[src/rtl/p2s_pkg.sv]
// Shared types and width helpers for the p2s_rr_sched round-robin serializer.
package p2s_pkg;

  typedef enum logic [1:0] {
    IDLE  = 2'd0,
    SHIFT = 2'd1,
    GAP   = 2'd2
  } state_e;

  // Index width for a range of n values; never narrower than one bit.
  function automatic int idx_w(input int n);
    return (n > 1) ? $clog2(n) : 1;
  endfunction

  function automatic int ch_w(input int n_req);
    return idx_w(n_req);
  endfunction

  function automatic int cnt_w(input int n_bits);
    return idx_w(n_bits);
  endfunction

  function automatic int gap_w(input int gap_cyc);
    return idx_w(gap_cyc);
  endfunction

endpackage

[src/rtl/p2s_rr_sched_if.sv]
// Producer-side request/data bundle and serial-lane outputs of p2s_rr_sched.
interface p2s_rr_sched_if
  import p2s_pkg::*;
#(
  parameter int width = 8,
  parameter int n_req = 4
);
  localparam int CH_W = ch_w(n_req);

  logic [n_req-1:0]       req;
  logic [n_req*width-1:0] data_in;
  logic [n_req-1:0]       req_ack;
  logic                   ser_out;
  logic                   ser_valid;
  logic                   ser_sync;
  logic [CH_W-1:0]        ser_ch;
  logic                   busy;

  modport master (
    output req, data_in,
    input  req_ack, ser_out, ser_valid, ser_sync, ser_ch, busy
  );

  modport slave (
    input  req, data_in,
    output req_ack, ser_out, ser_valid, ser_sync, ser_ch, busy
  );
endinterface

[src/rtl/p2s_rr_arb.sv]
// Round-robin arbiter: combinational search from the pointer upward with wrap;
// the pointer advances past the winner only when a grant is taken.
module p2s_rr_arb
  import p2s_pkg::*;
#(
  parameter int n_req = 4,
  parameter int CH_W  = ch_w(n_req)
) (
  input  logic             clk,
  input  logic             reset_n,
  input  logic [n_req-1:0] req,
  input  logic             arb_en,
  output logic             grant_valid,
  output logic [CH_W-1:0]  grant_idx
);

  logic [CH_W-1:0] ptr_r;
  logic [CH_W-1:0] cand_idx_s;
  logic            hit_s;
  int              cand_s;

  // First asserted request at or after the pointer, searching upward with wrap.
  always_comb begin
    grant_valid = 1'b0;
    grant_idx   = '0;
    cand_s      = 0;
    cand_idx_s  = '0;
    hit_s       = 1'b0;
    for (int i = 0; i < n_req; i++) begin
      cand_s      = int'(ptr_r) + i;
      cand_s      = (cand_s >= n_req) ? (cand_s - n_req) : cand_s;
      cand_idx_s  = CH_W'(cand_s);
      hit_s       = req[cand_idx_s] && !grant_valid;
      grant_idx   = hit_s ? cand_idx_s : grant_idx;
      grant_valid = grant_valid | req[cand_idx_s];
    end
  end

  // Pointer moves to winner+1 (mod n_req) on each granted arbitration.
  always_ff @(posedge clk or negedge reset_n) begin
    if (!reset_n) begin
      ptr_r <= '0;
    end else if (arb_en && grant_valid) begin
      ptr_r <= (grant_idx == CH_W'(n_req - 1)) ? '0 : (grant_idx + CH_W'(1));
    end
  end

endmodule

[src/rtl/p2s_rr_sched.sv]
// Round-robin parallel-to-serial scheduler: MSB-first words with sync marker,
// channel tag and idle gap. Define P2S_PARITY_EN to append an even-parity bit.
module p2s_rr_sched
  import p2s_pkg::*;
#(
  parameter int width   = 8,
  parameter int n_req   = 4,
  parameter int gap_cyc = 1
) (
  input logic           clk,
  input logic           reset_n,
  p2s_rr_sched_if.slave bus
);

`ifdef P2S_PARITY_EN
  localparam int N_BITS = width + 1;
`else
  localparam int N_BITS = width;
`endif
  localparam int CH_W     = ch_w(n_req);
  localparam int CNT_W    = cnt_w(N_BITS);
  localparam int GAP_W    = gap_w(gap_cyc);
  localparam int LAST_BIT = N_BITS - 1;
  localparam int GAP_LAST = (gap_cyc > 0) ? (gap_cyc - 1) : 0;
  localparam bit NO_GAP   = (gap_cyc == 0);

`ifdef P2S_PARITY_EN
  function automatic logic even_parity(input logic [width-1:0] w);
    return ^w;
  endfunction
`endif

  state_e             state_r;
  logic [CNT_W-1:0]   bit_cnt_r;
  logic [GAP_W-1:0]   gap_cnt_r;
  logic [width-1:0]   shreg_r;
  logic [n_req-1:0]   req_ack_r;
  logic               ser_out_r;
  logic               ser_valid_r;
  logic               ser_sync_r;
  logic [CH_W-1:0]    ser_ch_r;
  logic               busy_r;
`ifdef P2S_PARITY_EN
  logic               parity_r;
`endif

  logic               grant_valid_s;
  logic [CH_W-1:0]    grant_idx_s;
  logic               arb_pt_s;
  logic               last_bit_s;
  logic               gap_done_s;
  logic               next_bit_s;
  logic [width-1:0]   word_s;

  p2s_rr_arb #(.n_req(n_req), .CH_W(CH_W)) u_arb (
    .clk         (clk),
    .reset_n     (reset_n),
    .req         (bus.req),
    .arb_en      (arb_pt_s),
    .grant_valid (grant_valid_s),
    .grant_idx   (grant_idx_s)
  );

  // Arbitration-point decode and selection of the winner's word / next bit.
  always_comb begin
    last_bit_s = (bit_cnt_r == CNT_W'(LAST_BIT));
    gap_done_s = (gap_cnt_r == GAP_W'(GAP_LAST));
    word_s     = bus.data_in[int'(grant_idx_s)*width +: width];
`ifdef P2S_PARITY_EN
    next_bit_s = (bit_cnt_r == CNT_W'(width - 1)) ? parity_r : shreg_r[width-1];
`else
    next_bit_s = shreg_r[width-1];
`endif
    arb_pt_s   = 1'b0;
    case (state_r)
      IDLE:    arb_pt_s = 1'b1;
      SHIFT:   arb_pt_s = last_bit_s && NO_GAP;
      GAP:     arb_pt_s = gap_done_s;
      default: arb_pt_s = 1'b1;
    endcase
  end

  // Sequencer: capture on grant, shift out, gap, and all registered outputs.
  always_ff @(posedge clk or negedge reset_n) begin
    if (!reset_n) begin
      state_r     <= IDLE;
      bit_cnt_r   <= '0;
      gap_cnt_r   <= '0;
      shreg_r     <= '0;
      req_ack_r   <= '0;
      ser_out_r   <= 1'b0;
      ser_valid_r <= 1'b0;
      ser_sync_r  <= 1'b0;
      ser_ch_r    <= '0;
      busy_r      <= 1'b0;
`ifdef P2S_PARITY_EN
      parity_r    <= 1'b0;
`endif
    end else begin
      req_ack_r  <= '0;
      ser_sync_r <= 1'b0;
      if (arb_pt_s) begin
        if (grant_valid_s) begin
          state_r                <= SHIFT;
          bit_cnt_r              <= '0;
          gap_cnt_r              <= '0;
          shreg_r                <= {word_s[width-2:0], 1'b0};
          req_ack_r[grant_idx_s] <= 1'b1;
          ser_out_r              <= word_s[width-1];
          ser_valid_r            <= 1'b1;
          ser_sync_r             <= 1'b1;
          ser_ch_r               <= grant_idx_s;
          busy_r                 <= 1'b1;
`ifdef P2S_PARITY_EN
          parity_r               <= even_parity(word_s);
`endif
        end else begin
          state_r     <= IDLE;
          bit_cnt_r   <= '0;
          gap_cnt_r   <= '0;
          ser_out_r   <= 1'b0;
          ser_valid_r <= 1'b0;
          busy_r      <= 1'b0;
        end
      end else begin
        case (state_r)
          SHIFT: begin
            if (!last_bit_s) begin
              bit_cnt_r <= bit_cnt_r + CNT_W'(1);
              ser_out_r <= next_bit_s;
              shreg_r   <= {shreg_r[width-2:0], 1'b0};
            end else begin
              state_r     <= GAP;
              bit_cnt_r   <= '0;
              gap_cnt_r   <= '0;
              ser_out_r   <= 1'b0;
              ser_valid_r <= 1'b0;
            end
          end
          GAP: gap_cnt_r <= gap_cnt_r + GAP_W'(1);
          default: begin
            state_r     <= IDLE;
            ser_out_r   <= 1'b0;
            ser_valid_r <= 1'b0;
            busy_r      <= 1'b0;
          end
        endcase
      end
    end
  end

  assign bus.req_ack   = req_ack_r;
  assign bus.ser_out   = ser_out_r;
  assign bus.ser_valid = ser_valid_r;
  assign bus.ser_sync  = ser_sync_r;
  assign bus.ser_ch    = ser_ch_r;
  assign bus.busy      = busy_r;

endmodule

[src/flat_wrapper.sv]
// flat-port wrapper written by rule: the top's interface ports become plain ports
module p2s_rr_sched_flat import p2s_pkg::*;
#(
  parameter int width   = 8,
  parameter int n_req   = 4,
  parameter int gap_cyc = 1
)
  (clk, reset_n, bus_req, bus_data_in, bus_req_ack, bus_ser_out, bus_ser_valid, bus_ser_sync, bus_ser_ch, bus_busy);
  p2s_rr_sched_if #(.width(width), .n_req(n_req)) bus_i ();
  input logic clk;
  input logic reset_n;
  input wire logic [$bits(bus_i.req)-1:0] bus_req;
  input wire logic [$bits(bus_i.data_in)-1:0] bus_data_in;
  output wire logic [$bits(bus_i.req_ack)-1:0] bus_req_ack;
  output wire logic [$bits(bus_i.ser_out)-1:0] bus_ser_out;
  output wire logic [$bits(bus_i.ser_valid)-1:0] bus_ser_valid;
  output wire logic [$bits(bus_i.ser_sync)-1:0] bus_ser_sync;
  output wire logic [$bits(bus_i.ser_ch)-1:0] bus_ser_ch;
  output wire logic [$bits(bus_i.busy)-1:0] bus_busy;
  assign bus_i.req = bus_req;
  assign bus_i.data_in = bus_data_in;
  assign bus_req_ack = bus_i.req_ack;
  assign bus_ser_out = bus_i.ser_out;
  assign bus_ser_valid = bus_i.ser_valid;
  assign bus_ser_sync = bus_i.ser_sync;
  assign bus_ser_ch = bus_i.ser_ch;
  assign bus_busy = bus_i.busy;
  p2s_rr_sched #(.width(width), .n_req(n_req), .gap_cyc(gap_cyc)) u_core (.clk(clk), .reset_n(reset_n), .bus(bus_i));
endmodule
[config.mk]
export PLATFORM = ihp-sg13g2
export DESIGN_NAME = p2s_rr_sched_flat
export DESIGN_NICKNAME = d
export VERILOG_FILES = /design/src/rtl/p2s_pkg.sv /design/src/rtl/p2s_rr_sched_if.sv /design/src/rtl/p2s_rr_arb.sv /design/src/rtl/p2s_rr_sched.sv /design/src/flat_wrapper.sv
export SDC_FILE = /design/constraint.sdc
export NUM_CORES = 1
export LEC_CHECK = 0
export ABC_CLOCK_PERIOD_IN_PS = 1700
export BUFFER_PORTS_ARGS = -buffer_cell sg13g2_buf_2
export CORE_MARGIN = 18
export CORE_UTILIZATION = 40
export DETAILED_ROUTE_END_ITERATION = 10
export HOLD_SLACK_MARGIN = 0.03
export PLACE_DENSITY = 0.66
export SLEW_MARGIN = 40
export SYNTH_ARGS = -nofsm -noshare
export SYNTH_HDL_FRONTEND = slang
export SYNTH_HIERARCHICAL = 1
export SYNTH_SLANG_ARGS = --single-unit
[constraint.sdc]
create_clock -name clk -period 1.7 [get_ports clk]
set_input_delay 0.17 -clock clk [delete_from_list [all_inputs] [get_ports clk]]
set_output_delay 0.17 -clock clk [all_outputs]
set_load 0.05 [all_outputs]
======== Word level (Yosys, flattened, before mapping) ========
Cells that the tools add are included.
operators by class
  order comparisons ....................... 10
  bitwise operators ....................... 4
  add/subtract/negate cells ............... 10
  equal/unequal tests ..................... 9
  reduce and logical (&&, ||, !) cells .... 15
  shifts and indexed selects .............. 1
  mux-type cells .......................... 46
operators by type and width
  cell                                                               number
  2-to-1 mux 8 bit                                                   4
  variable part select 32 x 6 -> 8 bit                               1
  2-to-1 mux 2 bit                                                   11
  2-to-1 mux 1 bit                                                   16
  < comparator 2 x 3 -> 1 bit, second input constant                 5
  greater-or-equal comparator 3 bit, second input constant           3
  2-to-1 mux 3 bit                                                   3
  binary-select mux 1 bit (select 2 bit)                             4
  2-to-1 mux 4 bit                                                   2
  case mux 1 bit (2 select lines)                                    4
  subtractor 2 x 1 -> 2 bit, second input constant                   4
  adder 2 x 2 -> 3 bit, second input constant                        2
  AND reduction 2 bit                                                3
  logical AND 1 bit                                                  5
  equality test 2 bit, second input constant                         2
  inequality test 2 x 1 -> 1 bit, second input constant              2
  inequality test 2 bit, second input constant                       2
  case mux 2 bit (2 select lines)                                    1
  adder 2 x 1 -> 3 bit, second input constant                        1
  adder 3 x 1 -> 3 bit, second input constant                        1
  equality test 3 bit, second input constant                         1
  greater-or-equal comparator 2 x 3 -> 1 bit, second input constant  1
  zero test 1 bit                                                    3
  inequality test 3 x 2 -> 1 bit, second input constant              1
  other kinds (11)                                                   13
word-level totals
  input bits .............................. 38
  flip-flop bits (word level) ............. 26
  logic and storage cells ................. 106
  output and inout bits ................... 10

======== Logic depth before layout (Yosys ltp) ========
Gate-level depths: netlist of run 1.
  depth after elaboration ................. 16
  gate-level depth with buffers ........... 9
  depth with buffers taken out ............ 8

======== Hierarchy ========
Netlist of run 1, hierarchy kept.
by module, submodules not included
  module        sequential area each (um2)  times used  area an instance (um2)  cells an instance
  p2s_rr_sched  1028.8                      1           1959.5                  89
  p2s_rr_arb    98.0                        1           286.7                   22

======== Worst setup path after synthesis of run 1 ========
Ideal clock, no wire load.
  path type ............................... register to register
  start point ............................. register u_core.u_arb.ptr_r[1]
  end point ............................... register u_core.shreg_r[3]
  arrival time ............................ 1.217 ns
  library setup time ...................... 0.122 ns
  clock period less this slack ............ 1.338 ns
  required time ........................... 1.578 ns
  buffers on the path ..................... 1
  cell stages (with the launch flop) ...... 10
  setup slack ............................. 0.362 ns
  path through ............................ dfrbpq_1 nand2b_1 a21o_1 nand3_1 inv_1 buf_8 mux4_1 or2_2 o21ai_1 o21ai_1
on the way
  word-level cells in the longest chain between the ends .. 13
  elaborated cells on any way between the ends .. 41
  classes of those cells .................. 7 x add/sub; 4 x order compare; 1 x eq/ne; 1 x shift; 18 x mux; 3 x bitwise; 7 x reduce/logical
RTL lines
  item                                                                                   line                                RTL
  start, declared                                                                        p2s_rr_arb.sv:17                    logic [CH_W-1:0] ptr_r;
  start signal, assigned                                                                 p2s_rr_arb.sv:44                    ptr_r <= (grant_idx == CH_W'(n_req - 1)) ? '0 : (grant_idx + CH_W'(1));
  adder 2 x 1 -> 3 bit                                                                   p2s_rr_arb.sv:30                    cand_s = int'(ptr_r) + i;
  greater-or-equal comparator 3 bit / subtractor 2 x 1 -> 2 bit (equally long branches)  p2s_rr_arb.sv:31                    cand_s = (cand_s >= n_req) ? (cand_s - n_req) : cand_s;
  2-to-1 mux 2 bit                                                                       p2s_rr_arb.sv:31
  binary-select mux 1 bit (select 2 bit)                                                 p2s_rr_arb.sv:33, p2s_rr_arb.sv:35
  2-to-1 mux 1 bit (not written as such)                                                 p2s_rr_arb.sv:33, p2s_rr_arb.sv:35
  OR 1 bit                                                                               p2s_rr_arb.sv:35                    grant_valid = grant_valid | req[cand_idx_s];
  zero test 1 bit / OR 1 bit (equally long branches)                                     p2s_rr_arb.sv:33, p2s_rr_arb.sv:35
  logical AND 1 bit / zero test 1 bit (equally long branches)                            p2s_rr_arb.sv:33                    hit_s = req[cand_idx_s] && !grant_valid;
  2-to-1 mux 2 bit / logical AND 1 bit (equally long branches)                           p2s_rr_arb.sv:34, p2s_rr_arb.sv:33
  2-to-1 mux 2 bit (*)                                                                   p2s_rr_arb.sv:34                    grant_idx = hit_s ? cand_idx_s : grant_idx;
  via u_core.grant_idx_s[0]                                                              p2s_rr_sched.sv:48                  logic [CH_W-1:0] grant_idx_s;
  variable part select 32 x 6 -> 8 bit (*)                                               p2s_rr_sched.sv:68                  word_s = bus.data_in[int'(grant_idx_s)*width +: width];
  2-to-1 mux 8 bit (*)                                                                   p2s_rr_sched.sv:103                 if (grant_valid_s) begin
  2-to-1 mux 8 bit (*)                                                                   p2s_rr_sched.sv:102                 if (arb_pt_s) begin
  end signal, assigned                                                                   p2s_rr_sched.sv:107                 shreg_r <= {word_s[width-2:0], 1'b0};
  end signal, assigned                                                                   p2s_rr_sched.sv:131                 shreg_r <= {shreg_r[width-2:0], 1'b0};
  end, declared                                                                          p2s_rr_sched.sv:36                  logic [width-1:0] shreg_r;
Mark *: on every way through the listed nets, which the timed path passes. The rest lies on a longest branch. The select of a mux whose other input is x is not followed.
A chain may end at the register's enable or synchronous reset.

======== Worst setup path in the final report of run 1 ========
  start point ............................. register u_core.u_arb.ptr_r[1]
  end point ............................... register u_core.shreg_r[7]
Same word-level chain as after synthesis.

==> out/summary.txt, run 1 <==
WP depth = 9
Worst path max stage delay = 0.29 ns
Final Hold Fails = 0
Synth Register Bits = 23
Worst Setup SP = u_core/u_arb/ptr_r[1]$_DFFE_PN0P_
Max VDD drop = 4.483 mV
dpl cells = 165
Max Root-Sink Buffers = 2
Tapcells = 0
ranking of synthesized cells by area = dfrbpq_1 50%, mux4_1 14%, o21ai_1 6.5%, buf_8 4.2%, nand2_1 3.6%
Final TNS setup = 0 ns
Cells after Synth = 111
Slowest-stage cell, CP = mux4_1
largest net degree at the start of global routing = 9
cell area power density = 799.5 nW/µm²
area of the core = 5343 µm²
drt first pass iters = 4
clock buffer count from CTS = 5
Layout Skew = 0.004750 ns
xor/xnor share of the synthesized area = 0.01939
Worst Setup Path Type = reg -> reg
Iteration-0 DRC Markers = 35
area fraction in compound gates after synthesis = 0.09692
Worst Reg-to-Reg Cells = 9
TritonCTS clock tree = done
CP endpoint kind = register
worst reg-to-reg setup slack = 0.14 ns
area of the die = 12310 µm²
CTS sink cnt = 23
# rows = 19
post-layout instance area = 2736 µm²
fin crit share = 0.9163
first-pass GRT wire length = 6739 µm
Sw Ratio = 0.2930
share of the synthesized area in the top cell type = 0.5016
Post-Place Cell Area = 2658 µm²
Metal3 WL = 1861 µm
hold_buf cts = 0
wire length per cell = 25.78 µm
Vias = 999
Max H-tree Level = 2
fmax = 0.6420 GHz
RSZ-0062 raised after global routing = no
Setup violations, final = 0
static leakage = 0.1775 µW
most frequent cells in the layout = 48 x buf_2, 23 x dfrbpq_1, 16 x o21ai_1
Crit path buffers/inverters = 2
remaining antenna violation count = 0
clock latency at the later pin of the worst-skew pair = 0.19 ns
clk root buf = buf_4
main combinational cell family by area after synthesis = simple AND/OR/NAND/NOR gates
CP top delay family = simple AND/OR/NAND/NOR gates
DP Wirelength = 3666 µm
total grt overflow = 0
Die Ht = 110.9 µm
worst r2r src = u_core/u_arb/ptr_r[1]$_DFFE_PN0P_
critical path launch point type = register
Avg Cell Area, Syn = 20.24 µm²
Cell Count, Final, Fillers Out = 171
Starting Density = 0.4204
Netlist cell types = 27
relative slew slack = 0.9020
Die Wd = 110.9 µm
routed vias/inst = 5.842
Setup crit end = u_core/shreg_r[7]$_DFFE_PN0P_
Metal4 WL = 73 µm
clock-pin slew on the worst setup and hold paths = 0.04 ns
Syn-to-layout area delta = 21.81%
Metal2 WL = 2473 µm
Max Cap Violations = 0
Ys Warns = 5
Critical Path RT = 1.77 ns
Tmin final = 1.558 ns
GPL Wtd Cong = 0.5256
post-synth top area cell = dfrbpq_1
mux share of post-synthesis cell area = 0.1527
max-fanout violation count = 0
All-Layer GR Usage = 0.05128
post-cts sizing count = 0
Pint = 1546 µW
initial antenna violation count = 0
worst path arrival time = 1.63 ns
simple-gate share of the synthesized area = 0.1535
port bufs = 47
Switching Power = 641.1 µW
status = complete, no violations
share of cells above drive strength 1 = 0.3801
crit path cell chain = nand2b_1 -> a21o_1 -> nand3_1 -> inv_1 -> buf_1 -> mux4_1 -> or2_2 -> o21ai_1 -> o21ai_1
Nets = 210
CP Max Fanout = 7
antenna cells = 0
Seq pwr share = 0.512
Clk network pwr share = 0.102
r2r endpoint = u_core/shreg_r[7]$_DFFE_PN0P_
Seq/Total Area, Yosys = 0.5016
num ports = 48
DRC viols = 0
vias in the first global route = 1065
Critical Path Most Common Cell = o21ai_1
Tightest Pin Transition = 0.2457 ns
HP Class = in -> async
max-slew violations = 0
combinational share of power = 0.387
Post-CTS Setup Bufs = 0
final wirelength = 4408 µm
Netlist Area Pre-Place = 2246 µm²
Mapped Nets = 149
most common cell after layout, fill and taps aside = buf_2
routing by layer:
layer / track usage / vias to the layer above / part of all wire
Metal1: - / 536 / -
Metal5: 0 / - / 0
Metal4: 0 / 0 / 0.017
Metal2: 0.1360 / 440 / 0.56
Metal3: 0.07688 / 23 / 0.42
sequential cells by signal, summed over array words and instances, names as in the netlist:
register and count:
u_core/bus.ser_ch 2, u_core/bit_cnt_r 3, u_core/bus.ser_sync 1, u_core/bus.ser_out 1
u_core/bus.busy 1, u_core/bus.req_ack 4, u_core/u_arb/ptr_r 2, u_core/state_r 2
u_core/shreg_r 7
power groups by stage:
stage	clock network, µW	registers (µW)	logic (µW)
floorplan	0	1240	584
global placement	0	1120	832
detailed placement	0	1130	850
CTS	230	1120	854
global route	251	1140	916
finish	222	1120	846
logic make-up (layout without fill, tap and decap cells):
kind of cell,Yosys count,count (layout)
mux,10,10
compound gates,22,22
flops,23,23
buf+inv,14,74
xor+xnor,3,3
simple gates,39,39
layout make-up:
class	instances	area [µm²]
multi-input combinational	74	948.9
inverter	9	67.13
timing repair buffer	59	515.3
sequential	23	1127
clock buffer	5	72.58
clock inverter	1	5.443
fill	313	2607
cell usage after synthesis, drive strengths merged:
master	count
dfrbpq	23
o21ai	16
nand2	13
inv	9
nor2	9
mux4	8
or2	6
buf	5
nand3	4
a21o	3
mux2	2
nor2b	2
nor3	2
xor2	2
a21oi	1
a221oi	1
a22oi	1
and3	1
nand2b	1
or4	1
xnor2	1
worst min-delay path by stage:
stage	from	slack (ns)	to	cells past startpoint
2_1_floorplan	u_core/shreg_r[7]$_DFFE_PN0P_	0.26	u_core/shreg_r[7]$_DFFE_PN0P_	2
6_report	reset_n	0.21	u_core/bus.ser_ch[1]$_DFFE_PN0P_	1
5_1_grt	reset_n	0.21	u_core/bus.ser_ch[1]$_DFFE_PN0P_	1
4_1_cts	reset_n	0.21	u_core/bus.ser_ch[1]$_DFFE_PN0P_	1
3_5_place_dp	u_core/shreg_r[4]$_DFFE_PN0P_	0.28	u_core/shreg_r[4]$_DFFE_PN0P_	2
3_3_place_gp	u_core/shreg_r[4]$_DFFE_PN0P_	0.28	u_core/shreg_r[4]$_DFFE_PN0P_	2
metrics by stage:
step	util	hold slack (ns)	setup WS (ns)	power [µW]
2_1_floorplan	-	0.2625	0.3619	1826
3_3_place_gp	0.4975	0.2759	0.2329	1956
3_5_place_dp	0.4975	0.2800	0.1691	1980
4_1_cts	0.5121	0.2124	0.1664	2205
5_1_grt	0.5121	0.2082	0.02514	2304
6_report	0.5121	0.2121	0.1423	2188
No activity file was read; power rests on OpenSTA's default activity.
==> run 2, diff against run 1 <==
Settings changed: CORE_UTILIZATION 40 to 50, PLACE_DENSITY 0.66 to 0.8, SYNTH_HIERARCHICAL 1 to default.
==> run 2 against run 1 <==
  * Sequential share of layout area up 0.55 points
  * Hold slack got worse by 0.034 ns
  * Critical path depth is 2 lower
  * Clock skew up 0.0066 ns
  * Flip-flop and latch count did not move
  * Count of clock-buffer cells in the layout did not move
  * Largest cell class unchanged
  * Cell area fell by 1.3%
==> out/summary.txt, run 2 <==
Vias = 1110
cell area power density = 770.5 nW/µm²
Netlist Area Pre-Place = 2234 µm²
Ys Warns = 1
clock-pin slew on the worst setup and hold paths = 0.07 ns
wire length per cell = 26.04 µm
RSZ-0062 raised after global routing = no
area of the multi-input gates = 959.8 µm²
Synth Register Bits = 23
Final Hold Fails = 0
area of the die = 10580 µm²
Tmin final = 1.452 ns
routed vias/inst = 6.133
port bufs = 47
Iteration-0 DRC Markers = 67
Biggest register = u_core.shreg_r
most common cell after layout, fill and taps aside = buf_2
DP Wirelength = 3911 µm
DP Worst Slack = 0.2989 ns
share of cells above drive strength 1 = 0.3094
setup ws final = 0.2484 ns
Worst Setup Path Type = reg -> reg
commonest cells in the netlist = 23 x dfrbpq_1, 13 x nand2_1, 10 x nor2_1
Tapcells = 0
fin crit share = 0.8539
TritonCTS clock tree = done
worst path arrival time = 1.55 ns
remaining antenna violation count = 0
total grt overflow = 0
Post-CTS Setup Bufs = 0
status = complete, no violations
Design Power = 2080 µW
HP Class = in -> async
share of the synthesized area in the top cell type = 0.5045
largest net degree at the start of global routing = 9
clk root buf = buf_2
initial antenna violation count = 0
Slowest-stage cell, CP = mux4_1
Mapped Nets = 161
fmax = 0.6889 GHz
Max Root-Sink Buffers = 2
CP top delay family = compound AO/OA/AOI/OAI gates
CTS sink cnt = 23
most frequent cell after synthesis = dfrbpq_1
r2r endpoint = u_core.shreg_r[1]$_DFFE_PN0P_
Reg area = 1127 µm²
Cells after Synth = 123
Layout Skew = 0.01135 ns
All-Layer GR Usage = 0.06621
Setup violations, final = 0
worst r2r src = u_core.u_arb.ptr_r[0]$_DFFE_PN0P_
Nets = 220
Post-Place Cell Area = 2649 µm²
post-synth top area cell = dfrbpq_1
relative slew slack = 0.8617
GPL Wtd Cong = 0.5830
antenna cells = 0
Max VDD drop = 4.565 mV
Top FF cell, synth = dfrbpq_1
Syn-to-layout area delta = 20.88%
worst reg-to-reg setup slack = 0.25 ns
most frequent cells in the layout = 52 x buf_2, 23 x dfrbpq_1, 13 x nand2_1
Crit path buffers/inverters = 2
worst hold slack = 0.1782 ns
Worst Reg-to-Reg Cells = 7
CP Max Fanout = 8
CP endpoint kind = register
# fillers = 235
final wirelength = 4713 µm
DRC viols = 0
Max H-tree Level = 2
# rows = 17
critical path launch point type = register
static leakage = 0.1093 µW
first-pass GRT wire length = 7552 µm
Critical Path RT = 1.80 ns
max reg flops = 7
ranking of synthesized cells by area = dfrbpq_1 50%, mux4_1 8.5%, nand2_1 4.2%, a21oi_1 3.7%, o21ai_1 3.7%
Worst path max stage delay = 0.29 ns
drt first pass iters = 4
Starting Density = 0.5247
Die Wd = 102.8 µm
area of the core = 4257 µm²
post-layout instance area = 2700 µm²
num ports = 48
max-slew violations = 0
Tightest Pin Transition = 0.3468 ns
clock latency at the later pin of the worst-skew pair = 0.20 ns
Die Ht = 102.8 µm
Avg Cell Area, Syn = 18.16 µm²
max-fanout violation count = 0
post-cts sizing count = 0
Final TNS setup = 0 ns
crit path cell chain = nor2b_2 -> a21oi_1 -> a221oi_1 -> buf_1 -> mux4_1 -> a22oi_1 -> inv_1
vias in the first global route = 1176
hold_buf cts = 0
Max Cap Violations = 0
Netlist cell types = 28
clock buffer count from CTS = 5
Seq/Total Area, Yosys = 0.5045
[run 2: worst max-delay path by stage]
stage	startpoint	end	slack [ns]	depth (start not counted)
detailed placement	u_core.u_arb.ptr_r[0]$_DFFE_PN0P_	u_core.shreg_r[1]$_DFFE_PN0P_	0.30	7
global route	u_core.u_arb.ptr_r[0]$_DFFE_PN0P_	u_core.shreg_r[1]$_DFFE_PN0P_	0.15	7
finish	u_core.u_arb.ptr_r[0]$_DFFE_PN0P_	u_core.shreg_r[1]$_DFFE_PN0P_	0.25	7
floorplan	u_core.state_r[0]$_DFFE_PN0P_	u_core.bus.ser_ch[0]$_DFFE_PN0P_	0.53	7
global placement	u_core.u_arb.ptr_r[0]$_DFFE_PN0P_	u_core.shreg_r[1]$_DFFE_PN0P_	0.37	7
CTS	u_core.u_arb.ptr_r[0]$_DFFE_PN0P_	u_core.shreg_r[1]$_DFFE_PN0P_	0.28	7
[run 2: through the flow]
step | instances | util
finish | 181 | 0.6343
global route | 181 | 0.6343
CTS | 181 | 0.6343
detailed placement | 175 | 0.6223
global placement | 175 | 0.6223
floorplan | 123 | -
[run 2: cell families (layout without fill, tap and decap cells)]
logic type / Yosys count / after routing / synth area share
xor gates and xnor gates: 2 / 2 / 0.01300
and+or+nand+nor: 44 / 44 / 0.1657
DFF: 23 / 23 / 0.5045
muxes: 9 / 9 / 0.1178
AOI/OAI and AO/OA: 29 / 29 / 0.1331
buffers and inverters: 16 / 74 / 0.06581
[run 2: routing by layer]
layer / track usage / vias to the layer above / wire length, µm
Metal5: 0 / - / 0
Metal4: 0 / 0 / 206
Metal3: 0.1016 / 37 / 2023
Metal2: 0.1728 / 503 / 2484
Metal1: - / 570 / -
[run 2: layout make-up]
cell class | count | area share
timing repair buffer | 57 | 0.1848
clock buffer | 5 | 0.01680
inverter | 11 | 0.02352
sequential | 23 | 0.4173
clock inverter | 1 | 0.002016
multi-input combinational | 84 | 0.3555
[run 2: power by group]
| group | switching, µW | internal, µW | total [µW] |
|---|---|---|---|
| Combinational | 459 | 339 | 798 |
| Clock | 114 | 60.8 | 175 |
| Sequential | 81.9 | 1020 | 1110 |
| Total | 655 | 1420 | 2080 |
==> run 3, diff against run 2 <==
Settings changed: BUFFER_PORTS_ARGS -buffer_cell sg13g2_buf_2 to -buffer_cell sg13g2_buf_1.
==> run 3 against run 2 <==
  * Sequential share of layout area increased by 1.4 points
  * Clock skew down 0.0011 ns
  * Via count is 4.3% lower
  * Critical path type unchanged
  * Highest routed layer unchanged
==> out/summary.txt, run 3 (synthesis results as in run 2) <==
Syn-to-layout area delta = 17.06%
antenna cells = 0
port bufs = 47
Worst Setup Path Type = reg -> reg
Sw Ratio = 0.3166
CP Max Fanout = 7
Tightest Pin Transition = 0.3502 ns
Starting Density = 0.5247
TritonCTS clock tree = done
Layout Skew = 0.01029 ns
Final Hold Fails = 0
cell area power density = 783.9 nW/µm²
most common cell after layout, fill and taps aside = buf_1
post-cts sizing count = 0
clock-pin slew on the worst setup and hold paths = 0.07 ns
Iteration-0 DRC Markers = 69
Biggest register = u_core.shreg_r
Post-CTS Setup Bufs = 0
final wirelength = 4608 µm
vias in the first global route = 1133
largest net degree at the start of global routing = 9
worst hold slack = 0.1637 ns
DP Wirelength = 3862 µm
Max VDD drop = 4.818 mV
CTS sink cnt = 23
routed vias/inst = 5.867
CP endpoint kind = register
area of the core = 4257 µm²
RSZ-0062 raised after global routing = no
Max H-tree Level = 2
num ports = 48
fin crit share = 0.8348
Pint = 1401 µW
DRC viols = 0
clock latency at the later pin of the worst-skew pair = 0.20 ns
critical path launch point type = register
first-pass GRT wire length = 7322 µm
max-slew violations = 0
worst path arrival time = 1.50 ns
Nets = 220
area of the die = 10580 µm²
All-Layer GR Usage = 0.06345
Final TNS setup = 0 ns
crit path cell chain = nor2b_2 -> a21oi_1 -> a221oi_1 -> buf_1 -> mux4_1 -> nand2_1 -> a22oi_1
Die Ht = 102.8 µm
Die Wd = 102.8 µm
relative slew slack = 0.8603
Slowest-stage cell, CP = mux4_1
share of cells above drive strength 1 = 0.04972
Max Root-Sink Buffers = 2
wire length per cell = 25.46 µm
Max Cap Violations = 0
# rows = 17
static leakage = 0.1110 µW
Clk network pwr share = 0.084
Switching Power = 648.8 µW
clk root buf = buf_2
Critical Path RT = 1.78 ns
clock buffer count from CTS = 5
remaining antenna violation count = 0
combinational share of power = 0.376
total grt overflow = 0
Worst path max stage delay = 0.29 ns
status = complete, no violations
Tapcells = 0
drt first pass iters = 4
fmax = 0.7047 GHz
hold_buf cts = 0
Seq pwr share = 0.540
max reg flops = 7
max-fanout violation count = 0
initial antenna violation count = 0
GPL Wtd Cong = 0.5923
Vias = 1062
Worst Reg-to-Reg Cells = 7
Tmin final = 1.419 ns
most frequent cells in the layout = 57 x buf_1, 23 x dfrbpq_1, 13 x nand2_1
Setup violations, final = 0
HP Class = in -> async
run 3: worst paths after layout:
check                                                   endpoint  slack, ns                              start
min in group clk                   u_core.shreg_r[3]$_DFFE_PN0P_       0.24                    bus_data_in[26]
worst max-delay path               u_core.shreg_r[6]$_DFFE_PN0P_       0.28  u_core.u_arb.ptr_r[0]$_DFFE_PN0P_
worst min-delay path             u_core.bus.req_ack[0]$_DFF_PN0_       0.16                            reset_n
max in group asynchronous        u_core.bus.req_ack[1]$_DFF_PN0_       1.03                            reset_n
worst max register to register     u_core.shreg_r[6]$_DFFE_PN0P_       0.28  u_core.u_arb.ptr_r[0]$_DFFE_PN0P_
worst min register to register  u_core.bus.ser_ch[1]$_DFFE_PN0P_       0.30   u_core.bus.ser_ch[1]$_DFFE_PN0P_
run 3: per-layer routing:
layer   up-vias  share of wire  GRT usage  routed length [µm]
Metal1      573              -          -                   -
Metal2      472           0.54     0.1681                2482
Metal3       17           0.44    0.09550                2030
Metal4        0          0.021          0                  95
Metal5        -              0          0                   0
run 3: critical path, delay by kind of cell, from the launching register on:
| kind | cells | cell delay [ns] |
|---|---|---|
| compound gates | 3 | 0.30 |
| buf+inv | 1 | 0.26 |
| flops | 1 | 0.25 |
| mux | 1 | 0.29 |
| simple gates | 2 | 0.20 |
run 3: power groups by stage:
stage	sequential (µW)	combinational (µW)	clock [µW]
finish	1110	771	172
global route	1120	852	198
CTS	1110	778	177
detailed placement	1120	776	0
global placement	1110	746	0
floorplan	1220	511	0
run 3: final cells by class:
cell class,instances,area (µm²)
clock buffer,5,45.36
clock inverter,1,5.443
fill,237,1642
inverter,11,63.50
multi-input combinational,84,959.8
sequential,23,1127
timing repair buffer,57,413.7
run 3: through the flow:
step | cell area, µm² | total power [µW] | utilization | worst slack (ns) | cells
2_1_floorplan | 2234 | 1730 | - | 0.5279 | 123
5_1_grt | 2615 | 2169 | 0.6142 | 0.1494 | 181
3_3_place_gp | 2564 | 1857 | 0.6023 | 0.3948 | 175
4_1_cts | 2615 | 2062 | 0.6142 | 0.2821 | 181
3_5_place_dp | 2564 | 1896 | 0.6023 | 0.3120 | 175
6_report | 2615 | 2050 | 0.6142 | 0.2809 | 181
